### config.mk
export PLATFORM = ihp-sg13g2
export DESIGN_NAME = ufm_host_link_master
export DESIGN_NICKNAME = d
export VERILOG_FILES = /design/src/rtl/ufm_host_link_master.sv
export SDC_FILE = /design/constraint.sdc
export NUM_CORES = 1
export LEC_CHECK = 0
export BUFFER_PORTS_ARGS = -buffer_cell sg13g2_buf_2
export CAP_MARGIN = 25
export CORE_MARGIN = 20
export CORE_UTILIZATION = 44
export DETAILED_ROUTE_END_ITERATION = 10
export PLACE_DENSITY = 0.69
export SYNTH_ARGS = -nofsm -noshare
export SYNTH_HDL_FRONTEND = slang
export SYNTH_SLANG_ARGS = --single-unit
### constraint.sdc
create_clock -name clk -period 1.7 [get_ports clk]
set_input_delay 0.34 -clock clk [delete_from_list [all_inputs] [get_ports clk]]
set_output_delay 0.34 -clock clk [all_outputs]
set_load 0.01 [all_outputs]
### src/rtl/ufm_host_link_master.sv
// ---------------------------------------------------------------------------
// ufm_host_link_master
//
// Host-side initiator of the miner-FPGA byte link. Serialises one work unit
// (midstate + data) into IN_BYTES byte strobes on read/rd_clk. Reads back one
// result of OUT_BYTES bytes using wr_start/wr_clk, sampling the write bus.
//
// rd_clk and wr_clk are level-toggle strobes. Every edge of either one moves
// one byte. They keep their level between transfers, and only reset clears
// them.
//
// Ports
//   clk         single clock
//   reset       synchronous reset, active-high; aborts any transfer
//   work_valid  work word offered (hold until work_ready)
//   work_data   {midstate, data}; bits [7:0] go out first
//   work_ready  one-cycle pulse: work word accepted
//   rd_req      result readback requested (hold until rd_ack)
//   rd_ack      one-cycle pulse: readback accepted
//   res_valid   result word held valid until res_valid & res_ready
//   res_data    result; first byte received lands in [7:0]
//   res_ready   result consumed
//   busy        FSM not in IDLE
//   select      link select, high whenever not in IDLE
//   rd_clk      write strobe to slave (toggle per byte)
//   read        byte to slave, 0 in IDLE
//   wr_start    readback latch request
//   wr_clk      readback shift strobe (toggle per byte)
//   write       byte from slave
// ---------------------------------------------------------------------------
module ufm_host_link_master #(
    parameter int STEP      = 4,   // clk cycles per half-strobe, >= 4
    parameter int SETTLE    = 16,  // clk cycles before sampling write, >= 10
    parameter int IN_BYTES  = 44,
    parameter int OUT_BYTES = 16
) (
    input  logic                   clk,
    input  logic                   reset,
    input  logic                   work_valid,
    input  logic [IN_BYTES*8-1:0]  work_data,
    output logic                   work_ready,
    input  logic                   rd_req,
    output logic                   rd_ack,
    output logic                   res_valid,
    output logic [OUT_BYTES*8-1:0] res_data,
    input  logic                   res_ready,
    output logic                   busy,
    output logic                   select,
    output logic                   rd_clk,
    output logic [7:0]             read,
    output logic                   wr_start,
    output logic                   wr_clk,
    input  logic [7:0]             write
);

    localparam int IN_W  = IN_BYTES * 8;
    localparam int OUT_W = OUT_BYTES * 8;

    localparam logic [4:0] STEP_LAST   = 5'(STEP - 1);
    localparam logic [4:0] START_LAST  = 5'(2 * STEP - 1);
    localparam logic [4:0] SETTLE_LAST = 5'(SETTLE - 1);
    localparam logic [5:0] IN_LAST     = 6'(IN_BYTES - 1);
    localparam logic [5:0] OUT_LAST    = 6'(OUT_BYTES - 1);

    typedef enum logic [2:0] {
        IDLE,
        W_SETUP,
        W_STROBE,
        R_START,
        R_SETTLE,
        R_SAMPLE
    } state_t;

    state_t          state;
    logic [4:0]      step_cnt;   // step / settle counter
    logic [5:0]      byte_cnt;   // bytes done in the current transfer
    logic [IN_W-1:0] shreg;

    logic accept_work;
    logic accept_rd;

    // A write is held off only while a result sits unread and a readback is
    // also pending. A readback needs the result slot free. A slot that is
    // consumed in this same cycle counts as free.
    assign accept_work = (state == IDLE) && work_valid && (!res_valid || !rd_req);
    assign accept_rd   = (state == IDLE) && rd_req && !work_valid &&
                         (!res_valid || res_ready);

    // NOTE: the work shift register is pure datapath. It is loaded on every
    // acceptance, and read only after that load, so it has no reset. This
    // keeps the reset net off 352 flops.
    always_ff @(posedge clk) begin
        if (accept_work) begin
            shreg <= work_data;
        end else if (state == W_STROBE && step_cnt == STEP_LAST) begin
            shreg <= {8'h00, shreg[IN_W-1:8]};
        end
    end

    // NOTE: all state and outputs use non-blocking assignments, so every
    // branch sees the values from the start of the cycle. The arbitration
    // and the counter compares rely on that.
    always_ff @(posedge clk) begin
        if (reset) begin
            state      <= IDLE;
            step_cnt   <= '0;
            byte_cnt   <= '0;
            work_ready <= 1'b0;
            rd_ack     <= 1'b0;
            res_valid  <= 1'b0;
            res_data   <= '0;
            busy       <= 1'b0;
            select     <= 1'b0;
            rd_clk     <= 1'b0;
            read       <= 8'h00;
            wr_start   <= 1'b0;
            wr_clk     <= 1'b0;
        end else begin
            work_ready <= 1'b0;
            rd_ack     <= 1'b0;

            if (res_valid && res_ready) begin
                res_valid <= 1'b0;
            end

            case (state)
                IDLE: begin
                    if (accept_work) begin
                        work_ready <= 1'b1;
                        select     <= 1'b1;
                        busy       <= 1'b1;
                        read       <= work_data[7:0];
                        step_cnt   <= '0;
                        byte_cnt   <= '0;
                        state      <= W_SETUP;
                    end else if (accept_rd) begin
                        rd_ack   <= 1'b1;
                        select   <= 1'b1;
                        busy     <= 1'b1;
                        wr_start <= 1'b1;
                        step_cnt <= '0;
                        byte_cnt <= '0;
                        state    <= R_START;
                    end
                end

                // read is already stable. Count out the setup time, then
                // strobe.
                W_SETUP: begin
                    if (step_cnt == STEP_LAST) begin
                        step_cnt <= '0;
                        rd_clk   <= ~rd_clk;
                        state    <= W_STROBE;
                    end else begin
                        step_cnt <= step_cnt + 5'd1;
                    end
                end

                // Hold read after the toggle, then present the next byte.
                W_STROBE: begin
                    if (step_cnt == STEP_LAST) begin
                        step_cnt <= '0;
                        if (byte_cnt == IN_LAST) begin
                            read   <= 8'h00;
                            select <= 1'b0;
                            busy   <= 1'b0;
                            state  <= IDLE;
                        end else begin
                            byte_cnt <= byte_cnt + 6'd1;
                            read     <= shreg[15:8];
                            state    <= W_SETUP;
                        end
                    end else begin
                        step_cnt <= step_cnt + 5'd1;
                    end
                end

                R_START: begin
                    if (step_cnt == START_LAST) begin
                        step_cnt <= '0;
                        wr_start <= 1'b0;
                        state    <= R_SETTLE;
                    end else begin
                        step_cnt <= step_cnt + 5'd1;
                    end
                end

                R_SETTLE: begin
                    if (step_cnt == SETTLE_LAST) begin
                        step_cnt <= '0;
                        state    <= R_SAMPLE;
                    end else begin
                        step_cnt <= step_cnt + 5'd1;
                    end
                end

                // New byte enters at the top. After OUT_BYTES captures, the
                // first byte received has shifted down to [7:0]. The last
                // capture does not advance the slave.
                R_SAMPLE: begin
                    res_data <= {write, res_data[OUT_W-1:8]};
                    if (byte_cnt == OUT_LAST) begin
                        res_valid <= 1'b1;
                        select    <= 1'b0;
                        busy      <= 1'b0;
                        state     <= IDLE;
                    end else begin
                        byte_cnt <= byte_cnt + 6'd1;
                        wr_clk   <= ~wr_clk;
                        state    <= R_SETTLE;
                    end
                end

                default: begin
                    select <= 1'b0;
                    busy   <= 1'b0;
                    state  <= IDLE;
                end
            endcase
        end
    end

endmodule

==> results of run 1 <==
==> cell usage in the layout (no fill, tap or decap), types with 3 or more instances in the layout <==
master    count
buf_4        14
and2_1        5
mux2_1      674
o21ai_1       7
a21oi_1     148
nor3_1       11
nand4_1       5
a22oi_1      12
buf_8        37
buf_2       552
nand3_1       6
or3_1         4
buf_1       137
nand2_1     268
nor2b_1       5
nand3b_1      5
dfrbpq_1    501
buf_16       83
tiehi       501
nor2_1       30
a221oi_1     15
nand2b_1      5
a21o_1        3
inv_1        14
==> through the flow <==
| step | cells | hold slack, ns | util | cell area, um^2 | total power, mW |
|---|---|---|---|---|---|
| 5_1_grt | 3063 | 0.110 | 0.548 | 56000 | 47.4 |
| 6_report | 3063 | 0.179 | 0.548 | 56000 | 45.6 |
| 4_1_cts | 3062 | 0.113 | 0.547 | 56000 | 45.8 |
| 3_5_place_dp | 2980 | 0.295 | 0.511 | 52300 | 35.2 |
| 2_1_floorplan | 2397 | 0.277 | - | 49400 | 34.5 |
| 3_3_place_gp | 2979 | 0.289 | 0.511 | 52300 | 34.8 |
==> worst max-delay path: cells and delay by family (launching register included) <==
family / cells / cell delay (ns)
buffers and inverters: 3 / 0.46
multiplexers: 2 / 0.34
flip-flops: 1 / 0.23
AND/OR/NAND/NOR: 2 / 0.40
==> layer usage <==
metal,track usage,share of wire
Metal5,0,0.0010
Metal4,0.0000961,0.013
Metal3,0.152,0.46
Metal2,0.219,0.53
==> kinds of logic (layout without fill, tap and decap cells) <==
group,after synthesis,in the layout,share of synthesized area
mux,674,674,0.267
flops,501,501,0.536
simple gates,362,362,0.0621
compound gates,185,185,0.0391
buf+inv,171,837,0.0949
xor+xnor,3,3,0.000951
other cells,1,501,0.000158
==> cell type report <==
cell class              count  area (um^2)
inverters                  14         76.2
fillers                  5365        46300
tie cells                 501         3640
flip-flops and latches    501        24500
multi-input cells        1224        16900
repair buffers            741         7150
clock buffers              82         3700
==> registers in the layout, summed over array words and instances, names as in the netlist, 3 cells and up <==
name      cells
byte_cnt      6
read          8
res_data    128
shreg       344
state         3
step_cnt      5
==> power by group <==
part           total [mW]  switching, mW  internal, mW
combinational        11.5           3.95          7.54
clock                10.5           3.56          6.96
sequential           23.5           1.57          22.0
total                45.6           9.08          36.5
==> what timing repair did <==
item / 4_1_cts / 5_1_grt
setup buffers: 0 / 1
gates resized for setup: 0 / 10
setup endpoints to repair: 0 / 74
endpoints found under the hold margin: 0 / 0
==> final timing paths <==
kind                              startpoint                    endpoint  depth (start not counted)  slack [ns]
hold / removal                      write[1]  res_data[121]$_SDFFE_PP0P_                          3        0.18
setup reg to reg       state[2]$_SDFFE_PP0P_         shreg[63]$_DFFE_PP_                          7        0.13
hold reg to reg   res_data[123]$_SDFFE_PP0P_  res_data[115]$_SDFFE_PP0P_                          2        0.30
setup / recovery       state[2]$_SDFFE_PP0P_         shreg[63]$_DFFE_PP_                          7        0.13
==> impl_metrics.csv, run 1 <==
group,metric,value,unit
drt,drtIter0Drc,608,
layout,diodes,0,
setup_path,cp-end-kind,"flop",
outcome,violations,"max-fanout violations",
timing,max_freq,0.639,GHz
timing,tightest_slew,0.268,ns
floorplanning,boundaryPins,509,
pwr,power.density,813,mW/mm^2
drt,dr.pass1.iters,5,
pwr,p_leak,3300,nW
grt,grt_pass1_wl,137000,um
place,place_ws,0.0114,ns
clocking,clk_pin_slew,0.02,ns
grt,track_usage,0.0911,
clocking,cts_hold_buf,0,
synthesis,synth_top_area_frac,0.536,
setup_path,worstSetupPathType,"flop to flop",
outcome,status,"finished with violations",
synthesis,synth_cells,1897,
place,dp_hpwl,76300,um
setup_path,cpMaxStageDelayCell,"dfrbpq_1",
timing,period_share,0.921,
grt,grt_max_degree,17,
worst_hold_path,hold_class,"input pin to flop",
setup_path,cp_cell_sequence,"nor3_2 -> and3_2 -> buf_8 -> buf_4 -> buf_1 -> mux2_1 -> mux2_1",
timing,finalClockSkew,0.0122,ns
timing,slew_violations,0,
synthesis,syn_area_per_cell,24.1,um^2
pwr,peakVddDrop,8400,uV
synthesis,yosysSeqAreaShare,0.536,
synthesis,netlist_area,0.0458,mm^2
drt,drc,0,
clocking,cts-htree-levels,4,
timing,rsz0062_at_grt,"no",
drt,avgRoutedWirePerCell,30.4,um
synthesis,ys.flop_type,"dfrbpq_1",
drt,wl,93100,um
floorplanning,die-height,363,um
place,gp_congestion,0.598,
grt,grt_overflow_total,0,
timing,drv_fanout,1,
clocking,clock_path_buffers,3,
floorplanning,die_w,363,um
drt,vias,16430,
setup_path,cp.arrival,1.77,ns
clocking,root_buffer,"buf_16",
drt,via_per_inst,5.36,
floorplanning,start_util,0.448,
setup_path,cp_max_fo,8,
floorplanning,std_cell_rows,84,
synthesis,yosys.cell_count.top_type,"mux2_1",
floorplanning,coreArea,0.102,mm^2
synthesis,yosys.area.top_type,"dfrbpq_1",
timing,setup_viol,0,
clocking,cts_sinks,501,
drt,ant_nets,0,
drt,wl_metal4,1250,um
layout,area_growth,22.3,%
timing,tns,0,ns
synthesis,ys_top_cells_by_count,"mux2_1, dfrbpq_1, nand2_1, a21oi_1, buf_16",
grt,antenna_found_initial,1,
setup_path,required,1.91,ns
flow_run,drv_cap,0,
layout,final_layout_size_suffix_gt1_frac,0.227,
synthesis,ys_top_cells_by_area,"dfrbpq_1, mux2_1, buf_16",
timing,fin_crit,1.57,ns
drt,drt-metal2-wl,49100,um
floorplanning,die-area,0.132,mm^2
drt,wl_metal3,42700,um
grt,grt_pass1_vias,18036,
clocking,clock_latency,0.33,ns
layout,final_nets,3428,
clocking,cts_inserted_buffers,80,
timing,hold_viol,0,
setup_path,startpoint_type,"flop",
synthesis,ys_ff_latch,501,
setup_path,cp_slowest_stage_delay,0.23,ns
timing,worst_slack,0.135,ns
clocking,cts_tree,"built",
setup_path,cpMostUsedCell,"mux2_1",
synthesis,yosysWarnings,1,
timing,max_slew_margin,0.893,
place,io_buffers,508,
floorplanning,num_tap_cells,0,
synthesis,ys_types,37,
Note: power is estimated with default switching activity, not from simulation.
==> run 2: changes to the inputs <==
ABC_AREA = 1   (was default)
PLACE_DENSITY = 0.64   (was 0.69)
==> impl_metrics.csv, run 2 <==
group,metric,value,unit
outcome,status,"finished with violations",
outcome,violations,"max-fanout violations",
clocking,ctsResizeCount,0,
synthesis,yosys.area.top_type,"dfrbpq_1",
setup_path,required,1.91,ns
clocking,cts_tree,"built",
drt,dr.pass1.iters,5,
place,gp_congestion,0.634,
timing,max_freq,0.658,GHz
clocking,clock_latency,0.35,ns
pwr,seqPwrFrac,0.505,
drt,vias,20152,
synthesis,ys_top_cells_by_area,"dfrbpq_1, o21ai_1, a21oi_2",
layout,largest_reg_flops,344,
drt,avgRoutedWirePerCell,25.8,um
grt,antenna_found_initial,0,
setup_path,cp.arrival,1.74,ns
timing,tns,0,ns
pwr,p_switching,11.0,mW
timing,max_slew_margin,0.857,
layout,final_cell_mix,"buf_2, dfrbpq_1, tiehi, o21ai_1, nand2b_1",
drt,ant_nets,0,
timing,setup_viol,0,
layout,fin_cells,3902,
drt,via_per_inst,5.16,
layout,top_regs,"shreg x344, res_data x128, read x8",
layout,final_layout_size_suffix_gt1_frac,0.292,
pwr,p_int,32.2,mW
layout,fin_area,0.0583,mm^2
floorplanning,start_util,0.444,
timing,finalClockSkew,0.0329,ns
pwr,swShare,0.255,
setup_path,cp_max_fo,8,
synthesis,ys_top_cells_by_count,"dfrbpq_1, o21ai_1, nand2b_1, a21oi_1, a21oi_2",
setup_path,r2r-start,"res_valid$_SDFF_PP0_",
setup_path,worstSetupPathType,"flop to flop",
place,placed_cells,3820,
drt,drc,0,
layout,diodes,0,
place,dpl_cell_area,0.0546,mm^2
layout,final_common_cell,"buf_2",
timing,tightest_slew,0.358,ns
synthesis,yosysWarnings,1,
layout,area_growth,23.0,%
setup_path,crit_start,"res_valid$_SDFF_PP0_",
timing,period_share,0.894,
timing,timing.hold.ws,0.195,ns
layout,final_nets,4267,
setup_path,cp-end-kind,"flop",
floorplanning,num_tap_cells,0,
clocking,cts_hold_buf,0,
floorplanning,std_cell_rows,86,
pwr,power.density,743,mW/mm^2
synthesis,syn_area_per_cell,17.9,um^2
pwr,p_leak,3390,nW
grt,grt_pass1_wl,149000,um
grt,grt_overflow_total,0,
floorplanning,die_w,368,um
synthesis,yosysSeqAreaShare,0.518,
worst_hold_path,hold_start,"work_data[351]",
synthesis,synth_top_area_frac,0.518,
timing,slew_violations,0,
clocking,cts_sinks,501,
clocking,cts_inserted_buffers,80,
clocking,cts-htree-levels,4,
timing,rsz0062_at_grt,"no",
synthesis,ys_ff_latch,501,
clocking,clock_path_buffers,3,
place,dp_hpwl,82400,um
floorplanning,coreArea,0.107,mm^2
place,io_buffers,508,
floorplanning,die-area,0.135,mm^2
synthesis,netlist_area,0.0474,mm^2
timing,drv_fanout,1,
pwr,p_clk_frac,0.243,
layout,regMostFlops,"shreg",
grt,grt_pass1_vias,20917,
timing,hold_viol,0,
synthesis,ys.flop_type,"dfrbpq_1",
timing,fin_crit,1.52,ns
clocking,clk_pin_slew,0.02,ns
setup_path,startpoint_type,"flop",
grt,track_usage,0.0948,
synthesis,ys_types,30,
drt,wl,101000,um
worst_hold_path,hold_class,"input pin to flop",
grt,grt_max_degree,17,
pwr,p_comb_frac,0.252,
synthesis,synth_cells,2643,
synthesis,yosys.cell_count.top_type,"dfrbpq_1",
flow_run,drv_cap,0,
layout,post-route-util,0.547,
floorplanning,boundaryPins,509,
clocking,root_buffer,"buf_16",
clocking,post-cts-setup-buffer-count,0,
drt,drtIter0Drc,845,
floorplanning,die-height,368,um
pwr,peakVddDrop,15900,uV
[run 2: cell types whose count changed after synthesis, moves of 15 or more]
cell and delta:
inv_1 +126, a221oi_1 -15, mux2_1 -674, buf_16 -41, a21oi_2 +210, buf_8 +77
nor2_1 +141, nand2_1 -216, a21oi_1 +129, nor2_2 +205, o21ai_1 +462, nand2b_1 +321
buf_4 +31
[run 2: kinds of logic (layout without fill, tap and decap cells)]
family / count (synthesis) / after routing / share of synthesized area
AOI/OAI and AO/OA: 975 / 975 / 0.212
buffers and inverters: 358 / 1117 / 0.114
DFF: 501 / 501 / 0.518
other: 1 / 501 / 0.000153
xor gates and xnor gates: 1 / 1 / 0.000307
and+or+nand+nor: 807 / 807 / 0.155
[run 2: final cells by class]
class	count	area, um^2
Timing Repair Buffer	887	8140
Sequential cell	501	24500
Multi-Input combinational cell	1783	17400
Clock buffer	82	3700
Fill cell	5981	48300
Tie cell	501	3640
Inverter	148	838
[run 2: final timing paths]
| check | endpoint | slack, ns | depth (start not counted) |
|---|---|---|---|
| setup / recovery | shreg[194]$_DFFE_PP_ | 0.18 | 10 |
| hold / removal | shreg[351]$_SDFFCE_PN0P_ | 0.19 | 3 |
| setup reg to reg | shreg[194]$_DFFE_PP_ | 0.18 | 10 |
| hold reg to reg | res_data[67]$_SDFFE_PP0P_ | 0.29 | 2 |
[run 2: metrics by stage]
| step | power (mW) | worst slack, ns |
|---|---|---|
| after global routing | 45.4 | 0.0535 |
| after CTS | 43.5 | 0.125 |
| after global placement | 32.7 | 0.0703 |
| final | 43.3 | 0.180 |
| after detailed placement | 32.9 | -0.0398 |
| after floorplan | 31.8 | 0.489 |
[run 2: power by group through the flow]
stage	Combinational [mW]	Sequential, mW	Clock, mW
floorplan	10.3	21.5	0
global placement	10.7	22.0	0
detailed placement	10.9	22.0	0
CTS	10.9	21.9	10.7
global route	12.2	22.1	11.1
finish	10.9	21.9	10.5
[run 2: routing by layer]
metal | routed length, um | GRT usage
Metal5 | 0 | 0
Metal4 | 1450 | 0
Metal3 | 46600 | 0.160
Metal2 | 52700 | 0.224
[run 2: worst max-delay path, stage by stage (launching register included)]
cell and delay [ns]:
dfrbpq_1 0.22, a21oi_1 0.14, nand2_2 0.09, buf_2 0.19, buf_8 0.13, buf_4 0.09, buf_1 0.14, buf_1 0.18
nand2b_1 0.09, o21ai_1 0.06, a21oi_2 0.08
==> run 3: changes to the inputs <==
CTS_BUF_LIST = sg13g2_buf_16   (was default)
==> impl_metrics.csv, run 3 (synthesis gave the netlist of run 2 again) <==
group,metric,value,unit
timing,period_share,0.894,
setup_path,cp_slowest_stage_delay,0.22,ns
place,gp_congestion,0.634,
floorplanning,coreArea,0.107,mm^2
clocking,clock_path_buffers,3,
layout,largest_reg_flops,344,
grt,grt_overflow_total,0,
clocking,cts_sinks,501,
drt,drc,0,
layout,final_layout_size_suffix_gt1_frac,0.292,
clocking,post-cts-setup-buffer-count,0,
timing,timing.hold.ws,0.195,ns
place,dp_hpwl,82400,um
setup_path,required,1.91,ns
floorplanning,die-height,368,um
setup_path,cpMaxStageDelayCell,"dfrbpq_1",
grt,grt_pass1_wl,149000,um
grt,grt_max_degree,17,
timing,slew_violations,0,
outcome,violations,"max-fanout violations",
drt,avgRoutedWirePerCell,25.8,um
outcome,status,"finished with violations",
pwr,p_total,43.2,mW
place,io_buffers,508,
clocking,clock_latency,0.35,ns
drt,drtIter0Drc,845,
floorplanning,die_w,368,um
timing,fin_crit,1.52,ns
drt,dr.pass1.iters,5,
layout,fillCellCount,5982,
setup_path,worstSetupPathType,"flop to flop",
clocking,cts-htree-levels,4,
setup_path,crit_family,"buffers and inverters",
setup_path,cp-end-kind,"flop",
setup_path,worst-path-buf-inv,5,
floorplanning,std_cell_rows,86,
layout,final_common_cell,"buf_2",
clocking,ctsResizeCount,0,
timing,max_freq,0.658,GHz
pwr,p_leak,3390,nW
layout,fin_area,0.0582,mm^2
drt,vias,20153,
layout,final_nets,4267,
pwr,p_int,32.2,mW
layout,area_growth,23.0,%
clocking,cts_tree,"built",
layout,regMostFlops,"shreg",
timing,rsz0062_at_grt,"no",
drt,via_per_inst,5.16,
layout,multi_input_area,0.0174,mm^2
pwr,seqPwrFrac,0.506,
clocking,cts_hold_buf,0,
floorplanning,boundaryPins,509,
pwr,power.density,742,mW/mm^2
pwr,p_comb_frac,0.252,
clocking,cts_inserted_buffers,80,
setup_path,startpoint_type,"flop",
setup_path,cp_max_fo,8,
layout,post-route-util,0.547,
timing,hold_viol,0,
setup_path,cp_cell_sequence,"a21oi_1 -> nand2_2 -> buf_2 -> buf_8 -> buf_4 -> buf_1 -> buf_1 -> nand2b_1 -> o21ai_1 -> a21oi_2",
layout,diodes,0,
flow_run,drv_cap,0,
timing,setup_viol,0,
place,dpl_cell_area,0.0546,mm^2
grt,grt_pass1_vias,20917,
grt,track_usage,0.0948,
clocking,clk_pin_slew,0.02,ns
layout,final_cell_mix,"buf_2, dfrbpq_1, tiehi, o21ai_1, nand2b_1",
setup_path,cp.arrival,1.74,ns
floorplanning,num_tap_cells,0,
pwr,swShare,0.255,
layout,top_regs,"shreg x344, res_data x128, read x8",
layout,seqCellArea,0.0245,mm^2
pwr,peakVddDrop,15900,uV
clocking,root_buffer,"buf_16",
setup_path,cpMostUsedCell,"buf_1",
floorplanning,start_util,0.444,
floorplanning,die-area,0.135,mm^2
timing,drv_fanout,1,
timing,tightest_slew,0.358,ns
pwr,p_clk_frac,0.242,
timing,max_slew_margin,0.857,
worst_hold_path,hold_class,"input pin to flop",
pwr,p_switching,11.0,mW
drt,ant_nets,0,
grt,antenna_found_initial,0,
timing,finalClockSkew,0.0329,ns
drt,wl,101000,um
==> run 3: power by group through the flow <==
| stage | Sequential (mW) | Clock, mW | Combinational [mW] |
|---|---|---|---|
| global route | 22.1 | 11.1 | 12.2 |
| finish | 21.9 | 10.5 | 10.9 |
| detailed placement | 22.0 | 0 | 10.9 |
| CTS | 21.9 | 10.7 | 10.9 |
| floorplan | 21.5 | 0 | 10.3 |
| global placement | 22.0 | 0 | 10.7 |
==> run 3: tightest hold or removal path, cell delays in order <==
cell and delay [ns]:
buf_2 0.06, nand2_1 0.04, o21ai_1 0.04
==> run 3: per-layer routing <==
layer | track usage | up-vias | part of all wire | routed length [um]
Metal4 | 0 | 0 | 0.014 | 1450
Metal3 | 0.160 | 214 | 0.46 | 46600
Metal1 | - | 11219 | - | -
Metal5 | 0 | - | 0 | 0
Metal2 | 0.224 | 8720 | 0.52 | 52700
==> run 3: final cells by class <==
type,instances,area share
clock buffers,81,0.0631
flip-flops and latches,501,0.421
repair buffers,887,0.140
inverters,148,0.0144
tie cells,501,0.0624
clock inverters,1,0.000187
multi-input cells,1783,0.299
==> run 3: worst paths after layout <==
kind                                  start                   endpoint  slack [ns]  depth (start not counted)
setup reg to reg       res_valid$_SDFF_PP0_       shreg[194]$_DFFE_PP_        0.18                         10
hold reg to reg   res_data[75]$_SDFFE_PP0P_  res_data[67]$_SDFFE_PP0P_        0.29                          2
hold / removal               work_data[351]   shreg[351]$_SDFFCE_PN0P_        0.19                          3
setup / recovery       res_valid$_SDFF_PP0_       shreg[194]$_DFFE_PP_        0.18                         10
==> run 3: through the flow <==
step / cells / TNS, ns / setup WS [ns]
2_1_floorplan: 3143 / 0 / 0.489
3_3_place_gp: 3817 / 0 / 0.0703
3_5_place_dp: 3820 / -0.238 / -0.0398
4_1_cts: 3902 / 0 / 0.125
5_1_grt: 3902 / 0 / 0.0535
6_report: 3902 / 0 / 0.180
